<file path="config.mk">
export PLATFORM = ihp-sg13g2
export DESIGN_NAME = dino_game_ctrl
export DESIGN_NICKNAME = d
export VERILOG_FILES = /design/src/rtl/dino_game_ctrl.sv
export SDC_FILE = /design/constraint.sdc
export NUM_CORES = 1
export LEC_CHECK = 0
export BUFFER_PORTS_ARGS = -buffer_cell sg13g2_buf_1
export CELL_PAD_IN_SITES_DETAIL_PLACEMENT = 1
export CELL_PAD_IN_SITES_GLOBAL_PLACEMENT = 1
export CORE_ASPECT_RATIO = 1.5
export CORE_MARGIN = 20
export CORE_UTILIZATION = 40
export CTS_CLUSTER_SIZE = 4
export DETAILED_ROUTE_END_ITERATION = 6
export GPL_TIMING_DRIVEN = 1
export HOLD_SLACK_MARGIN = 0.02
export PLACE_DENSITY = 0.69
export SETUP_SLACK_MARGIN = 0.5
export SYNTH_ARGS = -nofsm -noshare
export SYNTH_HDL_FRONTEND = slang
export SYNTH_SLANG_ARGS = --single-unit
</file>
<file path="constraint.sdc">
create_clock -name clk -period 1.85 [get_ports clk]
set_input_delay 0.2775 -clock clk [delete_from_list [all_inputs] [get_ports clk]]
set_output_delay 0.2775 -clock clk [all_outputs]
set_load 0.01 [all_outputs]
</file>
<file path="src/rtl/dino_game_ctrl.sv">
// Game sequencer for the dino runner: debounced jump button, round state machine,
// score/speed ramp and high-score tracking. Every output is registered.
module dino_game_ctrl #(
  parameter logic [23:0] SPEED_INIT       = 24'd200000,
  parameter logic [23:0] SPEED_MIN        = 24'd50000,
  parameter logic [23:0] SPEED_STEP       = 24'd5000,
  parameter int unsigned SCORE_STEP       = 100,
  parameter int unsigned DEBOUNCE_CYCLES  = 1000,
  parameter int unsigned DEAD_HOLD_FRAMES = 30
) (
  input  logic        clk,
  input  logic        sys_rst_n,
  input  logic        btn_jump,
  input  logic        collision,
  input  logic        frame_tick,
  output logic        game_rst,
  output logic        halt,
  output logic        jump,
  output logic [23:0] speed,
  output logic [15:0] score,
  output logic [15:0] hi_score,
  output logic [1:0]  state
);

  localparam int DB_W   = $clog2(DEBOUNCE_CYCLES + 1);
  localparam int RAMP_W = $clog2(SCORE_STEP + 1);
  localparam int LOCK_W = $clog2(DEAD_HOLD_FRAMES + 2);
  localparam logic [DB_W-1:0]   DB_LAST   = DB_W'(DEBOUNCE_CYCLES - 1);
  localparam logic [RAMP_W-1:0] RAMP_LAST = RAMP_W'(SCORE_STEP - 1);
  localparam logic [LOCK_W-1:0] LOCK_HOLD = LOCK_W'(DEAD_HOLD_FRAMES);

  typedef enum logic [1:0] {
    ST_ATTRACT = 2'd0,
    ST_START   = 2'd1,
    ST_RUN     = 2'd2,
    ST_DEAD    = 2'd3
  } state_e;

  logic              sync1_q, sync2_q;
  logic              db_q, db_d;
  logic [DB_W-1:0]   db_cnt_q, db_cnt_d;
  logic              press_q, press_d;
  state_e            state_q, state_d;
  logic [RAMP_W-1:0] ramp_q, ramp_d;
  logic [LOCK_W-1:0] lock_q, lock_d;
  logic [23:0]       speed_q, speed_d;
  logic [15:0]       score_q, score_d;
  logic [15:0]       hi_q, hi_d;
  logic              halt_q, game_rst_q, jump_q, jump_d;
  logic [24:0]       spd_sub;

  // Debouncer: level flips only after DEBOUNCE_CYCLES consecutive mismatches.
  always_comb begin
    db_d     = db_q;
    db_cnt_d = '0;
    press_d  = 1'b0;
    if (sync2_q != db_q) begin
      if (db_cnt_q == DB_LAST) begin
        db_d    = sync2_q;
        press_d = sync2_q;
      end else begin
        db_cnt_d = db_cnt_q + 1'b1;
      end
    end
  end

  always_comb begin
    state_d = state_q;
    speed_d = speed_q;
    score_d = score_q;
    ramp_d  = ramp_q;
    lock_d  = lock_q;
    hi_d    = hi_q;
    jump_d  = 1'b0;
    // 25-bit subtract so a step larger than speed cannot wrap past the floor
    spd_sub = {1'b0, speed_q} - {1'b0, SPEED_STEP};
    case (state_q)
      ST_ATTRACT: if (press_q) state_d = ST_START;
      ST_START:   state_d = ST_RUN;
      ST_RUN: begin
        if (collision) begin
          state_d = ST_DEAD;
          if (score_q > hi_q) hi_d = score_q;
        end else begin
          jump_d = press_q;
          if (frame_tick) begin
            if (score_q != 16'hFFFF) score_d = score_q + 1'b1;
            if (ramp_q == RAMP_LAST) begin
              ramp_d  = '0;
              speed_d = (spd_sub[24] || (spd_sub[23:0] < SPEED_MIN)) ? SPEED_MIN : spd_sub[23:0];
            end else begin
              ramp_d = ramp_q + 1'b1;
            end
          end
        end
      end
      ST_DEAD: begin
        if (frame_tick && (lock_q < LOCK_HOLD)) lock_d = lock_q + 1'b1;
        if (press_q && (lock_q >= LOCK_HOLD)) state_d = ST_START;
      end
      default: state_d = ST_ATTRACT;
    endcase
    // Round setup happens on the edge into START so START already shows it
    if ((state_d == ST_START) && (state_q != ST_START)) begin
      speed_d = SPEED_INIT;
      score_d = '0;
      ramp_d  = '0;
    end
    if ((state_d == ST_DEAD) && (state_q != ST_DEAD)) lock_d = '0;
  end

  always_ff @(posedge clk or negedge sys_rst_n) begin
    if (!sys_rst_n) begin
      sync1_q    <= 1'b0;
      sync2_q    <= 1'b0;
      db_q       <= 1'b0;
      db_cnt_q   <= '0;
      press_q    <= 1'b0;
      state_q    <= ST_ATTRACT;
      ramp_q     <= '0;
      lock_q     <= '0;
      speed_q    <= SPEED_INIT;
      score_q    <= '0;
      hi_q       <= '0;
      halt_q     <= 1'b1;
      game_rst_q <= 1'b0;
      jump_q     <= 1'b0;
    end else begin
      sync1_q    <= btn_jump;
      sync2_q    <= sync1_q;
      db_q       <= db_d;
      db_cnt_q   <= db_cnt_d;
      press_q    <= press_d;
      state_q    <= state_d;
      ramp_q     <= ramp_d;
      lock_q     <= lock_d;
      speed_q    <= speed_d;
      score_q    <= score_d;
      hi_q       <= hi_d;
      halt_q     <= (state_d != ST_RUN);
      game_rst_q <= (state_d == ST_START);
      jump_q     <= jump_d;
    end
  end

  assign game_rst = game_rst_q;
  assign halt     = halt_q;
  assign jump     = jump_q;
  assign speed    = speed_q;
  assign score    = score_q;
  assign hi_score = hi_q;
  assign state    = state_q;

endmodule

</file>
Word-level counts from Yosys, hierarchy flattened
Cells that the tools add are included.
Widths: inputs -> output; s select.

cells by class
  add/subtract/negate cells = 5
  $lt $le $gt $ge = 4
  eq/ne operators = 13
  multiplexer cells = 29
  reduce and logical (&&, ||, !) cells = 18

operator list
  operator                number
  $mux 24                 6
  $mux 16                 5
  $mux 7                  5
  $sub 24x13->25 const B  1
  $lt 24x16->1 const B    1
  $mux 10                 2
  $add 16x1->16 const B   1
  $gt 16x16->1            1
  $ne 16x16->1 const B    1
  $mux 5                  3
  $reduce_bool 2->1       6
  $add 10x1->10 const B   1
  $eq 10x10->1 const B    1
  $pmux 2 s4              1
  $reduce_and 4->1        2
  $add 7x1->7 const B     1
  $eq 7x7->1 const B      1
  $eq 2x2->1 const B      3
  $mux 2                  3
  $reduce_and 3->1        2
  $add 5x1->5 const B     1
  $ge 5x5->1 const B      1
  $lt 5x5->1 const B      1
  $eq 2x1->1 const B      2
  8 further kinds         17

storage, ports and cells
  register bits = 87
  input port bits = 5
  output and inout bits = 61
  logic and storage cells = 83

Longest topological paths before layout
  depth after elaboration = 9
  mapped depth = 11
  mapped depth without buffers = 7

Least setup slack after synthesis
OpenSTA, ideal clock, no wires.

  kind = register to register
  start point = register speed_q[3] (netlist: speed[3])
  end point = register speed_q[8] (netlist: speed[8])
  setup time = 133 ps
  data arrival time = 1365 ps
  required time = 1717 ps
  path slack = 351 ps
  cell stages (with the launch flop) = 12
  path buffers = 4
  period minus slack after synthesis = 1499 ps
  cell sequence = dfrbpq_1 -> buf_16 -> nor3_2 -> a21o_2 -> buf_8 -> a221oi_1 -> nor4_2 -> o21ai_1 -> buf_4 -> buf_8 -> a21o_1 -> o21ai_1

between the ends
  cells in the longest elaborated chain, start to end = 9

ends and longest elaborated chain
  item                    RTL line  source
  start, declared         46        logic [23:0] speed_q, speed_d;
  start signal, assigned  137       speed_q <= speed_d;
  $sub 24x13->25 *        76        spd_sub = {1'b0, speed_q} - {1'b0, SPEED_STEP};
  $lt 24x16->1            90        speed_d = (spd_sub[24] || (spd_sub[23:0] < SPEED_MIN)) ? SPEED_MIN : spd_sub[23:0];
  $logic_or 1x1->1        90
  $mux 24 *               90
  $mux 24 *               88        if (ramp_q == RAMP_LAST) begin
  $mux 24 *               86        if (frame_tick) begin
  $mux 24 *               81        if (collision) begin
  $mux 24 *               77        case (state_q)
  $mux 24 *               104       if ((state_d == ST_START) && (state_q != ST_START)) begin

Every way passes the cells marked *; elsewhere a longest branch is shown, timed or not. The select of a mux whose other input is x is not followed.
A chain may end at the register's enable or synchronous reset.

Final worst setup path
  start point = register speed_q[4] (netlist: speed[4])
  end point = register speed_q[12] (netlist: speed[12])

Same word-level chain as after synthesis.

==> flow_results.org <==
** STA
- Of the available clock period, the critical path in the final layout requires 0.784.
- RSZ-0062 raised after global routing :: true
- Fmax achieved :: 690 MHz
- In the final timing run, aggregate negative setup slack is 0 ps.
- Final hold vios :: 0
- The final number of max-transition violations is 0.
- Rel. slew slack :: 0.906
- The max-fanout violation count is 1.
- On the final layout, the worst clock skew is 4.45 ps.
- # setup viols final :: 0
- For the pin with the worst max-slew slack, the measured transition is 235 ps.
- The routed design could run at a clock period as short as roughly 1500 ps.

** Clock tree
- Clock transition at path regs :: 30 ps
- TritonCTS built the clock tree.
- Clock latency on the worst-skew pair :: 290 ps
- Clock Tree Buf Depth :: 2
- Num Clock Sinks :: 84
- Total of hold buffers inserted after clock tree synthesis :: 0
- Total CTS buffers :: 17
- CTS built an H-tree with a depth of 4.
- CTS placed an instance of buf_8 at the clock tree root.

** Die
- Effective utilization at floorplan :: 0.413
- From bottom edge to top edge, the die measures 215 µm.
- Rows :: 45
- Placeable Area :: 19800 µm²
- Pin placement for this block handled 66 I/O pins.
- Die area :: 33800 µm²
- In this run the horizontal extent of the chip is 157 µm.
- Number of well-tap cells placed :: 0

** Layout
- Synthesis-to-finish area growth :: 25.7%
- The final layout contains 646 nets.
- For this run, the number of standard cells in the final layout without fillers is 654.
- Core utilization of the finished layout :: 0.519
- # diodes :: 0
- In the final layout, the share of cells above drive strength 1 is 0.162.

** Routing
- Routed via count :: 3873
- In the routed design, unresolved DRC markers number 0.
- For this block, the initial DRC count from the detailed router was 166.
- Wire length reported by the detailed router :: between 15 and 20 mm
- Routed wirelength normalized by instance count :: 26.5 µm
- After detailed routing, the number of vias per cell comes to 5.92.
- Before antenna repair, the detailed router went through 4 iterations.
- Antenna viol nets, final :: 0

** Global routing
- GR Overflow Total :: 0
- Global-route wire length before repair :: between 20 and 30 mm
- Number of antenna violations at the first check in global routing :: 0
- The via count of the first global-routing pass was 3896.
- Entering global routing, the biggest net connects 17 pins.
- Global-route total usage across every layer :: 0.0688

** Job
- The tool flagged a number of max-cap violations equal to 0.

** Placement
- The congestion estimate from routability-driven global placement came to 0.507.
- Input and output buffers added on the ports amount to 62.
- Detailed placement finished with a half-perimeter wire length of 12.3 mm.
- Placed Instances :: 542

** Pwr
- LEAKAGE :: 593 nW
- IR analysis of the VDD net gives a maximum drop of a little over 7000 µV.
- Power Total :: 4.68 mW
- Dividing total power by cell area gives a power density of between 400 and 500 nW/µm².

** Logic synthesis
- For this run, the number of Yosys warnings is 1.
- Sequential share of the synthesized area :: 0.502
- Post-Syn Area :: 8190 µm²
- The synthesized design spends more area on one cell type than any other, namely dfrbpq_1.
- Syn Area/Cell :: 17.2 µm²
- Of the post-synthesis cell area, the dominant cell type holds 0.502.
- Flops & latches, synth :: 84
- Synthesized instance count :: 477
- Cells taking the most area after synthesis :: dfrbpq_1 50%, nor2_1 4.5%, mux2_1 4.4%
- Synthesis instantiated 38 different standard cells from the library.

** Worst hold path
- Hold Crit Start :: btn_jump
- The tightest min-delay check is of the input pin to flip-flop type.

** Status
- Run status :: complete, but fails checks
- Failing checks :: max-fanout violations

** Critical path
- Type of the worst setup path :: flip-flop to flip-flop
- The worst setup path is launched from a flip-flop.
- The worst setup path is captured at a flip-flop.
- For the worst setup path, the data arrival time is 1630 ps.
- Max FO, Critical Path :: 5
- The worst register-to-register path begins at speed[4].
- Crit path required time :: 2030 ps
- Tracing the worst setup path back leads to its startpoint at speed[4].
-- power breakdown --
group	internal [mW]	switching [mW]
registers	2.53	0.0500
logic	0.0766	0.0933
clock network	1.33	0.601
-- cell usage in the layout, fill, tap and decap left out, types with 11 or more instances in the layout --
cell type / n
nand2_1: 26
nand4_1: 11
buf_2: 14
nor2b_1: 12
dfrbpq_1: 65
nand2b_1: 17
xor2_1: 17
dfrbpq_2: 19
a21oi_1: 13
buf_1: 151
buf_16: 16
inv_1: 38
mux2_1: 20
nand3_1: 20
nor2_1: 51
xnor2_1: 21
o21ai_1: 30
-- cells by family after synthesis --
kind of cell              count (synthesis)  share of synthesized area
xor gates and xnor gates                 38                     0.0673
and+or+nand+nor                         209                      0.239
AOI/OAI and AO/OA                        64                     0.0802
muxes                                    20                     0.0443
DFF                                      84                      0.502
other                                     1                   0.000886
buffers and inverters                    61                     0.0664
-- critical path, stage by stage, from the launching register on --
cell      delay [ps]
dfrbpq_2         200
nor3_2           150
a21o_2           150
a221oi_1          90
nor4_2           200
o21ai_1          140
buf_1            120
buf_8             90
o21ai_1           90
a21o_1           110
-- worst paths after layout --
kind / endpoint / slack [ps] / cells past startpoint
worst max-delay path: speed[12] / 400 / 9
worst min-delay path: sync1_q / 60 / 1
worst max register to register: speed[12] / 400 / 9
worst min register to register: sync2_q / 190 / 0
max in group asynchronous: hi_score[10] / 960 / 4
min in group asynchronous: speed[6] / 310 / 1
-- cells in the mapped netlist (all sizes together) --
| master | number |
|---|---|
| and2 | 9 |
| or2 | 5 |
| nor3 | 15 |
| nand4 | 11 |
| inv | 29 |
| nor2b | 17 |
| nand2 | 31 |
| nor4 | 10 |
| and4 | 5 |
| mux2 | 20 |
| or4 | 2 |
| nand3 | 20 |
| nor2 | 51 |
| tielo | 1 |
| nand3b | 7 |
| nand2b | 17 |
| a221oi | 6 |
| a21oi | 18 |
| a21o | 10 |
| xor2 | 17 |
| and3 | 7 |
| o21ai | 30 |
| buf | 32 |
| or3 | 2 |
| xnor2 | 21 |
| dfrbpq | 84 |
-- through the flow --
step                hold WS, ps  setup WS (ps)  area, µm²
global route               36.1            305      10300
global placement            186            263       8550
finish                     63.7            400      10300
floorplan                   184            423       8250
CTS                        46.1            462       9780
detailed placement          186            207       8550
-- layout make-up --
type | count | area (µm²)
clock buffer | 20 | 771
sequential | 84 | 4150
timing repair buffer | 175 | 1450
clock inverter | 12 | 65.3
tie | 3 | 21.8
fill | 1345 | 9540
inverter | 29 | 163
multi-input combinational | 331 | 3670
-- flip-flops by register name, summed over array words and instances (netlist names) --
signal,flops
speed,21
hi_score,16
score,16
db_cnt_q,10
ramp_q,7
lock_q,5
state,2
db_q,1
game_rst,1
halt,1
jump,1
press_q,1
sync1_q,1
sync2_q,1
-- what timing repair did --
item                       in CTS  in global routing
pin swaps                      23                 37
setup endpoints to repair      56                 51
setup buffers                  30                 50
gates resized for setup        37                 28
-- metal layers --
layer | wire length [µm] | track usage
Metal2 | 10300 | 0.191
Metal3 | 6520 | 0.0925
Metal4 | 523 | 0.00312
Metal5 | 0 | 0
No activity file was read; power rests on OpenSTA's default activity.
